<file path="config.mk">
export PLATFORM = ihp-sg13g2
export DESIGN_NAME = uart_tx_flat
export DESIGN_NICKNAME = d
export VERILOG_FILES = /design/src/rtl/uart_pkg.sv /design/src/rtl/uart_tx_if.sv /design/src/rtl/uart_baud_tick.sv /design/src/rtl/uart_tx.sv /design/src/flat_wrapper.sv
export SDC_FILE = /design/constraint.sdc
export NUM_CORES = 1
export LEC_CHECK = 0
export BUFFER_PORTS_ARGS = -buffer_cell sg13g2_buf_2
export CORE_MARGIN = 24
export CORE_UTILIZATION = 43
export DETAILED_ROUTE_END_ITERATION = 10
export PLACE_DENSITY = 0.67
export SLEW_MARGIN = 5
export SYNTH_ARGS = -nofsm -noshare
export SYNTH_HDL_FRONTEND = slang
export SYNTH_SLANG_ARGS = --single-unit
</file>
<file path="constraint.sdc">
create_clock -name clk -period 2.2 [get_ports clk]
set_input_delay 0.22 -clock clk [delete_from_list [all_inputs] [get_ports clk]]
set_output_delay 0.22 -clock clk [all_outputs]
set_load 0.05 [all_outputs]
</file>
<file path="src/rtl/uart_pkg.sv">
// Shared UART definitions: frame state encoding, line levels and parity helper.
// Used by both the transmitter and the receiver.
package uart_pkg;

    typedef enum logic [2:0] {
        IDLE      = 3'd0,
        TX_START  = 3'd1,
        TX_DATA   = 3'd2,
        TX_PARITY = 3'd3,
        TX_STOP   = 3'd4
    } state_t;

    localparam logic START_BIT = 1'b0;
    localparam logic STOP_BIT  = 1'b1;

    // Widest data word the parity helper accepts; narrower words are zero-extended.
    localparam int PARITY_MAX_W = 64;

    function automatic logic parity_bit(input logic [PARITY_MAX_W-1:0] data, input logic odd);
        return (^data) ^ odd;
    endfunction

endpackage

</file>
<file path="src/rtl/uart_tx_if.sv">
// Transmitter handshake bundle: start/busy/done request side plus serial line and debug state.
// Handshake: a request is taken on any clk edge where tx_start=1 and the block is idle
// (tx_busy=0); requests while busy are dropped, and tx_done pulses once per finished frame.
interface uart_tx_if #(
    parameter int SIZE = 8
);
    import uart_pkg::*;

    logic            tx_start;
    logic [SIZE-1:0] data_in;
    logic            tx;
    logic            tx_busy;
    logic            tx_done;
    state_t          dbg_state;

    modport master (
        output tx_start,
        output data_in,
        input  tx,
        input  tx_busy,
        input  tx_done,
        input  dbg_state
    );

    modport slave (
        input  tx_start,
        input  data_in,
        output tx,
        output tx_busy,
        output tx_done,
        output dbg_state
    );

endinterface

</file>
<file path="src/rtl/uart_baud_tick.sv">
// Bit-period counter: counts 0..BAUD_COUNT-1 while enabled and flags the last cycle of each bit.
// Holding i_clear keeps the counter at zero so the next bit starts a full period.
module uart_baud_tick #(
    parameter int BAUD_COUNT = 9
) (
    input  logic clk,
    input  logic rst,
    input  logic i_clear,
    output logic o_tick
);

    localparam int                CNT_W = (BAUD_COUNT > 1) ? $clog2(BAUD_COUNT) : 1;
    localparam logic [CNT_W-1:0] LAST  = CNT_W'(BAUD_COUNT - 1);

    logic [CNT_W-1:0] r_cnt;

    always_ff @(posedge clk) begin
        if (rst || i_clear) begin
            r_cnt <= '0;
        end else if (r_cnt == LAST) begin
            r_cnt <= '0;
        end else begin
            r_cnt <= r_cnt + CNT_W'(1);
        end
    end

    assign o_tick = (r_cnt == LAST);

endmodule

</file>
<file path="src/rtl/uart_tx.sv">
// UART transmitter: start bit, SIZE data bits LSB first, optional parity, one stop bit.
// All outputs are registered so the line only moves on bit boundaries, accept, or reset.
module uart_tx
    import uart_pkg::*;
#(
    parameter int SIZE       = 8,
    parameter int BAUD_RATE  = 115200,
    parameter int CLK_FREQ   = 1000000,
    parameter int BAUD_COUNT = 9,
    parameter int PARITY_EN  = 0,
    parameter int PARITY_ODD = 0
) (
    input  logic    clk,
    input  logic    rst,
    uart_tx_if.slave bus
);

    localparam int               BIT_W    = $clog2(SIZE + 1);
    localparam logic [BIT_W-1:0] LAST_BIT = BIT_W'(SIZE - 1);

    if (BAUD_COUNT < 2 || SIZE < 1 || SIZE > PARITY_MAX_W || BAUD_RATE <= 0 || CLK_FREQ <= 0)
    begin : g_bad_param
        $error("uart_tx: illegal parameter set");
    end

    state_t           r_state, w_state;
    logic             r_tx, w_tx;
    logic             r_busy, w_busy;
    logic             r_done, w_done;
    logic             r_parity, w_parity;
    logic [SIZE-1:0]  r_shift, w_shift;
    logic [BIT_W-1:0] r_bit_cnt, w_bit_cnt;

    logic                    w_tick;
    logic                    w_baud_clear;
    logic [PARITY_MAX_W-1:0] w_par_in;

    // The bit timer idles at zero so the start bit gets a full period after accept.
    assign w_baud_clear = (r_state == IDLE);

    uart_baud_tick #(
        .BAUD_COUNT(BAUD_COUNT)
    ) u_baud (
        .clk    (clk),
        .rst    (rst),
        .i_clear(w_baud_clear),
        .o_tick (w_tick)
    );

    always_comb begin
        w_par_in             = '0;
        w_par_in[SIZE-1:0]   = bus.data_in;
    end

    always_ff @(posedge clk) begin
        if (rst) begin
            r_state   <= IDLE;
            r_tx      <= STOP_BIT;
            r_busy    <= 1'b0;
            r_done    <= 1'b0;
            r_parity  <= 1'b0;
            r_shift   <= '0;
            r_bit_cnt <= '0;
        end else begin
            r_state   <= w_state;
            r_tx      <= w_tx;
            r_busy    <= w_busy;
            r_done    <= w_done;
            r_parity  <= w_parity;
            r_shift   <= w_shift;
            r_bit_cnt <= w_bit_cnt;
        end
    end

    always_comb begin
        w_state   = r_state;
        w_tx      = r_tx;
        w_busy    = r_busy;
        w_done    = 1'b0;
        w_parity  = r_parity;
        w_shift   = r_shift;
        w_bit_cnt = r_bit_cnt;

        case (r_state)
            IDLE: begin
                w_tx = STOP_BIT;
                if (bus.tx_start) begin
                    w_shift  = bus.data_in;
                    w_parity = parity_bit(w_par_in, PARITY_ODD != 0);
                    w_tx     = START_BIT;
                    w_busy   = 1'b1;
                    w_state  = TX_START;
                end
            end
            TX_START: begin
                if (w_tick) begin
                    w_tx      = r_shift[0];
                    w_shift   = r_shift >> 1;
                    w_bit_cnt = '0;
                    w_state   = TX_DATA;
                end
            end
            TX_DATA: begin
                if (w_tick) begin
                    w_bit_cnt = r_bit_cnt + BIT_W'(1);
                    if (r_bit_cnt == LAST_BIT) begin
                        if (PARITY_EN != 0) begin
                            w_tx    = r_parity;
                            w_state = TX_PARITY;
                        end else begin
                            w_tx    = STOP_BIT;
                            w_state = TX_STOP;
                        end
                    end else begin
                        w_tx    = r_shift[0];
                        w_shift = r_shift >> 1;
                    end
                end
            end
            TX_PARITY: begin
                if (w_tick) begin
                    w_tx    = STOP_BIT;
                    w_state = TX_STOP;
                end
            end
            TX_STOP: begin
                if (w_tick) begin
                    w_state = IDLE;
                    w_busy  = 1'b0;
                    w_done  = 1'b1;
                end
            end
            default: begin
                w_state = IDLE;
                w_tx    = STOP_BIT;
                w_busy  = 1'b0;
            end
        endcase
    end

    assign bus.tx        = r_tx;
    assign bus.tx_busy   = r_busy;
    assign bus.tx_done   = r_done;
    assign bus.dbg_state = r_state;

endmodule

</file>
<file path="src/flat_wrapper.sv">
// flat-port wrapper written by rule: the top's interface ports become plain ports
module uart_tx_flat import uart_pkg::*;
#(
    parameter int SIZE       = 8,
    parameter int BAUD_RATE  = 115200,
    parameter int CLK_FREQ   = 1000000,
    parameter int BAUD_COUNT = 9,
    parameter int PARITY_EN  = 0,
    parameter int PARITY_ODD = 0
)
  (clk, rst, bus_tx_start, bus_data_in, bus_tx, bus_tx_busy, bus_tx_done, bus_dbg_state);
  uart_tx_if #(.SIZE(SIZE)) bus_i ();
  input  logic clk;
  input  logic rst;
  input wire logic [$bits(bus_i.tx_start)-1:0] bus_tx_start;
  input wire logic [$bits(bus_i.data_in)-1:0] bus_data_in;
  output wire logic [$bits(bus_i.tx)-1:0] bus_tx;
  output wire logic [$bits(bus_i.tx_busy)-1:0] bus_tx_busy;
  output wire logic [$bits(bus_i.tx_done)-1:0] bus_tx_done;
  output wire logic [$bits(bus_i.dbg_state)-1:0] bus_dbg_state;
  assign bus_i.tx_start = bus_tx_start;
  assign bus_i.data_in = bus_data_in;
  assign bus_tx = bus_i.tx;
  assign bus_tx_busy = bus_i.tx_busy;
  assign bus_tx_done = bus_i.tx_done;
  assign bus_dbg_state = bus_i.dbg_state;
  uart_tx #(.SIZE(SIZE), .BAUD_RATE(BAUD_RATE), .CLK_FREQ(CLK_FREQ), .BAUD_COUNT(BAUD_COUNT), .PARITY_EN(PARITY_EN), .PARITY_ODD(PARITY_ODD)) u_core (.clk(clk), .rst(rst), .bus(bus_i));
endmodule
</file>
* Word level (Yosys, flattened, before mapping)
Cells that the tools add are included.
** Storage, ports and cells
- Input bits :: 11
- Word-level logic and storage cells :: 61
- Output and inout port bits :: 6
- Register bits after elaboration :: 22
** Cells by class
- Reductions and logical operators :: 12
- Equal/unequal tests :: 13
- Add/sub/neg operators :: 2
- Mux-type cells :: 25
- Bitwise operators :: 2
** Operator list (count)
- $mux W8 :: 4
- $pmux W8 S3 :: 1
- $mux W3 :: 6
- $pmux W3 S5 :: 1
- $ne A2 B2 Y1 const B :: 6
- $add A4 B1 Y4 const B :: 2
- $mux W1 :: 8
- $mux W4 :: 2
- $pmux W4 S2 :: 1
- $eq A3 B2 Y1 const B :: 2
- $reduce_and A3 Y1 :: 2
- $reduce_and A6 Y1 :: 1
- $pmux W1 S5 :: 1
- $reduce_and A5 Y1 :: 1
- $eq A4 B3 Y1 const B :: 1
- $eq A4 B4 Y1 const B :: 1
- $reduce_and A4 Y1 :: 1
- $reduce_or A2 Y1 :: 2
- $eq A3 B1 Y1 const B :: 1
- $eq A3 B3 Y1 const B :: 1
- $logic_not A3 Y1 :: 1
- $pmux W1 S3 :: 1
- $reduce_bool A3 Y1 :: 1
- $reduce_or A3 Y1 :: 1
- 4 further kinds :: 5

* Longest topological paths before layout
Gate-level depths: netlist of run 1.
- Depth in word-level cells :: 4
- Mapped depth :: 7
- Mapped depth without buffers :: 5

* Hierarchy
Synthesis of run 1 repeated with hierarchy kept, for this count alone.
** Unflattened totals
- Cells, all modules :: 145
- Area, all modules :: 2364.0 um2
** Modules (own cells, without submodules)
- uart_tx :: cells an instance 125, seq. area each 881.8 um2, instances 1, area each 1992.1 um2
- uart_baud_tick :: cells an instance 20, seq. area each 196.0 um2, instances 1, area each 372.0 um2

* Worst setup path after synthesis of run 1
Ideal clock, no wire load.
- Path kind :: reg2reg
- Start :: reg u_core.r_state[0], in the netlist u_core.bus.dbg_state[0]
- End :: reg u_core.r_shift[5]
- Data arrival time :: 1084 ps
- Data required time :: 2077 ps
- Setup time :: 123 ps
- Slack :: 992 ps
- Clock period less this slack :: 1208 ps
- Buffers on the path :: 3
- Stages on the path, launching flop included :: 8
- Cell sequence :: dfrbpq_1 > buf_4 > nor2_1 > a221oi_1 > buf_4 > buf_16 > o21ai_1 > a21oi_1
** On the way
- Word-level cells in the longest chain between the ends :: 3
- Elaborated cells on any way between the ends :: 10
- Those cells by class :: eq/ne: 6; mux: 1; reduce/logical: 3
** Ends and longest elaborated chain
- start: declaration :: RTL line uart_tx.sv:26 : state_t r_state, w_state;
- start signal: assignment :: RTL line uart_tx.sv:65 : r_state <= w_state;
- $eq A3 B2 Y1 (tied with other cells) :: RTL line uart_tx.sv:84 : case (r_state)
- $ne A2 B2 Y1 (no line) / $reduce_bool A3 Y1 (equally long branches)
- $reduce_and A5 Y1 (no line)
- end signal: assignment :: RTL line uart_tx.sv:70 : r_shift <= w_shift;
- end: declaration :: RTL line uart_tx.sv:31 : logic [SIZE-1:0] r_shift, w_shift;
Parallel ways exist; a longest one is shown, timed or not.
A chain may end at the register's enable or synchronous reset.

* Worst setup path in the final report of run 1
- Start :: reg u_core.r_state[1], in the netlist u_core.bus.dbg_state[1]
- End :: reg u_core.r_shift[3]
The elaborated chain is that of the path after synthesis.

==> results of run 1 <==
==> kinds of logic (layout without fill, tap and decap cells) <==
group	Yosys count	after routing	synth area share [%]
AOI/OAI and AO/OA	33	33	14.8
other	1	22	0.325
DFF	22	22	48.3
and+or+nand+nor	49	49	20.1
buffers and inverters	17	39	7.49
xor gates and xnor gates	5	5	3.25
muxes	7	7	5.70
==> power groups by stage <==
stage,clock (uW),combinational (uW),sequential [uW]
6_report,178,74.1,568
5_1_grt,204,83.1,569
4_1_cts,185,74.4,568
3_5_place_dp,0,74.1,575
3_3_place_gp,0,73.3,575
2_1_floorplan,0,54.4,581
==> metal layers <==
metal | GRT usage [%] | vias to the layer above | routed length [um]
Metal1 | - | 539 | -
Metal2 | 10.5 | 402 | 2090
Metal3 | 5.90 | 8 | 1540
Metal4 | 0 | 0 | 42
Metal5 | 0 | - | 0
==> state kept, by name (all words and copies together), names as in the netlist <==
name,flops
u_core.bus.tx,1
u_core.bus.tx_done,1
u_core.bus.dbg_state,3
u_core.bus.tx_busy,1
u_core.r_bit_cnt,4
u_core.u_baud.r_cnt,4
u_core.r_shift,8
==> Yosys cell counts, drive strengths merged <==
cell / count / share of area (%)
a221oi: 1 / 0.65
dfrbpq: 22 / 48
mux2: 7 / 5.7
nand4: 1 / 0.49
nand3b: 1 / 0.57
nand3: 6 / 2.4
xor2: 2 / 1.3
a21oi: 17 / 7.4
inv: 10 / 2.4
nor2b: 2 / 0.81
tiehi: 1 / 0.33
a21o: 3 / 1.7
o21ai: 10 / 4.1
nor3: 8 / 3.6
or3: 2 / 1.1
nand2b: 5 / 2.3
and2: 3 / 1.2
xnor2: 3 / 2.0
nand2: 5 / 1.6
or2: 3 / 1.3
buf: 7 / 5.0
nor4: 1 / 0.49
and3: 1 / 0.57
a22oi: 2 / 0.97
nor2: 11 / 3.6
==> critical path, stage by stage (launching register included) <==
cell and delay, ns:
dfrbpq_1 0.24, buf_1 0.18, nor2_1 0.15, a221oi_1 0.43
buf_2 0.23, o21ai_1 0.08, a21oi_1 0.07
==> stage by stage <==
step	setup WS (ns)	total power (uW)	area (um2)
after CTS	0.702	827	2540
after floorplan	0.992	635	2380
after detailed placement	0.726	649	2460
after global placement	0.782	648	2460
after global routing	0.529	856	2540
final	0.700	820	2540
==> cells in the final DEF, fill, tap and decap left out, types with 2 or more instances in the layout <==
cell,synthesis,final
a21o_1,3,3
buf_1,2,5
dfrbpq_1,22,22
or3_1,2,2
nand2b_1,4,4
nor3_1,7,7
a22oi_1,2,2
xor2_1,2,2
o21ai_1,10,10
a21oi_2,2,2
buf_4,3,5
nand3_1,6,6
mux2_1,7,7
buf_2,1,17
nand2_1,5,5
a21oi_1,15,15
tiehi,1,22
nor2b_1,2,2
xnor2_1,3,3
and2_1,3,3
or2_1,2,2
inv_1,10,12
nor2_1,11,11
==> worst paths after layout <==
kind | start | endpoint | slack [ns] | depth (start not counted)
max | u_core.bus.dbg_state[1] | u_core.r_shift[3] | 0.70 | 6
min reg2reg | u_core.r_shift[1] | u_core.r_shift[1] | 0.29 | 2
min | rst | u_core.r_shift[7] | 0.16 | 2
max reg2reg | u_core.bus.dbg_state[1] | u_core.r_shift[3] | 0.70 | 6
==> layout make-up <==
type | count | area share [%]
clock buffer | 5 | 2.85
inverter | 10 | 2.14
multi-input combinational | 94 | 38.4
clock inverter | 2 | 0.428
sequential | 22 | 42.4
tie | 22 | 6.28
timing repair buffer | 22 | 7.49
==> reports/qor.csv, run 1 <==
metric,value,unit
placement_rows,18,
grt_util_all_layers,3.96,%
numCtsBuffers,5,
initial_utilization,45.5,%
dp.final_hpwl,2840,um
dr_total_vias,949,
path_max_fanout,8,
cts_tree,built,
cts_setup_buffers,0,
grt_pass1_vias,958,
area_growth,14.1,%
fin_hold_ws,0.162,ns
die_area,0.0144,mm2
clk_pin_slew,0.05,ns
antenna_found_initial,0,
leakagePower,0.158,uW
wl_per_cell,20.8,um
post_cts_resized,0,
worstMarginPinSlew,0.463,ns
fill_cells,276,
cts.sinks,22,
power_frac_comb,9.0,%
hp-class,input pin to flop,
switching_share,17.3,%
seqPwrFrac,69.3,%
rsz0062_at_grt,no,
clkPwrFrac,21.7,%
finalWirelength,3680,um
cts-root-buf,buf_4,
power.density,322,mW/mm2
worstPathArrival,1.57,ns
avgSynthCellArea,16.6,um2
final_util,51.9,%
multi_input_area,978,um2
cts-htree-levels,2,
max_freq,667,MHz
slew_headroom,81.5,%
nets,188,
yosysUniqueCellTypes,32,
drt_iter0_markers,97,
ios,17,
p_int,678,uW
fin_tns_setup,0,ns
postCtsHoldBufs,0,
finalSetupViolCount,0,
numPortBuffers,16,
startpoint_type,flop,
ir_drop,1750,uV
path_class,flop to flop,
postRouteAntennaNets,0,
skew,0.00559,ns
maxCapViolations,0,
grt_pass1_wl,6080,um
status,"finished, final reports clean",
first_pass_iters,4,
synth_seq_cells,22,
tap_cells,0,
coreArea,0.00490,mm2
drcViolationCount,0,
die_w,120,um
cts_buffer_depth,2,
dp_cells,170,
yosysWarnings,1,
hold_viol,0,
min_period,1.50,ns
fin_crit_sh,68.2,%
syn_area,0.00223,mm2
slew_viol_final,0,
crit_path_end_kind,flop,
seq_area_frac_synth,48.3,%
critPathRequiredTime,2.27,ns
drive_above_1_share,15.3,%
ff_latch_area,0.00108,mm2
viasPerCell,5.36,
num_antenna_cells,0,
insertion_delay,0.20,ns
final-instance-count-excl-fill,177,
synthCells,134,
drv_fanout,0,
power_switching,142,uW
grt_max_degree,9,
die_h,120,um
grt.overflow.total,0,
place_congestion,0.494,
No activity file was read; power rests on OpenSTA's default activity.
==> inputs of run 2 (changes only) <==
--- a/config.mk
+++ b/config.mk
@@ -9,7 +9,7 @@
 export CORE_MARGIN = 24
 export CORE_UTILIZATION = 43
 export DETAILED_ROUTE_END_ITERATION = 10
-export PLACE_DENSITY = 0.67
+export PLACE_DENSITY = 0.7
 export SLEW_MARGIN = 5
 export SYNTH_ARGS = -nofsm -noshare
 export SYNTH_HDL_FRONTEND = slang
==> constraint.sdc (replaced) <==
create_clock -name clk -period 1.31 [get_ports clk]
set_input_delay 0.131 -clock clk [delete_from_list [all_inputs] [get_ports clk]]
set_output_delay 0.131 -clock clk [all_outputs]
set_load 0.05 [all_outputs]
==> run 2 against run 1 <==
  * Global-route usage is 0.28 points lower
  * Design area is 2.3% higher
  * Largest cell class unchanged
  * Final cell count is 3.4% higher
  * Largest power group unchanged
  * Critical path type unchanged
  * Non-clock buffer count is 6 higher
==> reports/qor.csv, run 2 (synthesized netlist as in run 1, its figures left out) <==
metric,value,unit
r2r_slack,0.11,ns
dp.final_hpwl,2880,um
worstPathArrival,1.27,ns
viasPerCell,5.27,
r2r_end,u_core.r_shift[4],
skew,0.00184,ns
tap_cells,0,
grt_use_metal3,5.60,%
wl_per_cell,19.4,um
hold_viol,0,
cts.sinks,22,
power.density,529,mW/mm2
grt_use_metal2,9.46,%
slew_headroom,90.9,%
largest_register_ff_count,8,
max_freq,832,MHz
final-instance-count-excl-fill,183,
grt_max_degree,9,
ir_drop,5200,uV
status,"finished, final reports clean",
busiest_layer,Metal2,
antenna_found_initial,0,
fin_crit_sh,91.7,%
die_w,120,um
leakagePower,0.155,uW
critPathRequiredTime,1.38,ns
grt_util_all_layers,3.67,%
drive_above_1_share,16.4,%
placement_rows,18,
dr_total_vias,964,
timing.final.ws_setup,0.108,ns
num_antenna_cells,0,
fin_tns_setup,0,ns
nets,194,
dp_cells,176,
r2r-start,u_core.bus.dbg_state[1],
min_path_cells,2,
ios,17,
numPortBuffers,16,
grt.overflow.total,0,
coreArea,0.00490,mm2
numCtsBuffers,5,
worstHoldEndpoint,u_core.u_baud.r_cnt[1],
fill_cells,282,
cts_tree,built,
place_congestion,0.504,
finalWirelength,3540,um
startpoint_type,flop,
cts_buffer_depth,2,
postCtsHoldBufs,0,
hp-class,input pin to flop,
drt_iter0_markers,78,
place_ws,0.0991,ns
first_pass_iters,4,
min_period,1.20,ns
top_regs,"u_core.r_shift x8, u_core.r_bit_cnt x4, u_core.u_baud.r_cnt x4",
grt_pass1_wl,5780,um
die_h,120,um
maxCapViolations,0,
hp-start,rst,
final_util,53.1,%
area_growth,16.7,%
drcViolationCount,0,
worstMarginPinSlew,0.228,ns
slew_viol_final,0,
insertion_delay,0.19,ns
path_class,flop to flop,
grt.metal4_usage,0.0995,%
mostFrequentLayoutCells,"dfrbpq_1 (22), tiehi (22), buf_2 (19)",
rsz0062_at_grt,no,
path_max_fanout,8,
grt_pass1_vias,988,
finalSetupViolCount,0,
crit_path_end_kind,flop,
die_area,0.0144,mm2
cts-htree-levels,2,
postRouteAntennaNets,0,
clk_pin_slew,0.04,ns
regMostFlops,u_core.r_shift,
cts-root-buf,buf_4,
drv_fanout,0,
reg2regPathDepth,7,
initial_utilization,45.5,%
==> run 2: cell types whose count changed in the layout (fill, tap and decap cells not counted) <==
cell | before | now
buf_2 | 17 | 19
nor4_2 | 0 | 1
buf_1 | 5 | 9
nor4_1 | 1 | 0
==> run 2: where the power goes <==
part | switching (uW) | internal (uW) | total [uW]
Sequential | 11.2 | 942 | 953
Clock | 144 | 145 | 290
Combinational | 76.3 | 56.3 | 133
Total | 232 | 1140 | 1380
==> run 2: worst max path at each step <==
stage	start	to	cells after the start	slack (ns)
after floorplan	u_core.bus.dbg_state[0]	u_core.r_shift[5]	7	0.10
after global placement	u_core.r_bit_cnt[1]	u_core.r_shift[3]	7	0.15
final	u_core.bus.dbg_state[1]	u_core.r_shift[4]	7	0.11
after global routing	u_core.bus.dbg_state[1]	u_core.r_shift[4]	7	0.01
after detailed placement	u_core.u_baud.r_cnt[0]	u_core.r_shift[3]	7	0.1
after CTS	u_core.u_baud.r_cnt[0]	u_core.r_shift[3]	7	0.08
==> run 2: cell type report <==
class | count | area (um2) | area share, %
flip-flops and latches | 22 | 1080 | 41.4
multi-input cells | 94 | 989 | 38.0
repair buffers | 28 | 238 | 9.14
tie cells | 22 | 160 | 6.14
clock buffers | 5 | 72.6 | 2.79
inverters | 10 | 54.4 | 2.09
clock inverters | 2 | 10.9 | 0.418
==> run 2: worst max-delay path: stages (launching register included) <==
cell and delay (ns):
dfrbpq_1 0.24, nand2b_1 0.14, buf_1 0.11, a21oi_2 0.08, buf_2 0.16, mux2_1 0.18
o21ai_1 0.11, a21oi_1 0.06
==> run 2: timing repair <==
action                     CTS  global route
setup endpoints to repair    0             3
resized for setup            0             2
setup buffers                0             0
==> run 2: layer usage <==
layer | vias to the layer above | wire length, um | part of all wire (%)
Metal5 | - | 0 | 0
Metal4 | 0 | 81 | 2.3
Metal1 | 548 | - | -
Metal2 | 398 | 1950 | 55
Metal3 | 18 | 1510 | 43
==> run 2: metrics by stage <==
step	power, uW	hold WS, ns	area, um2
after detailed placement	1100	0.279	2510
final	1380	0.0890	2600
after CTS	1390	0.0809	2590
after floorplan	1070	0.240	2380
after global placement	1090	0.279	2510
after global routing	1430	0.0795	2600
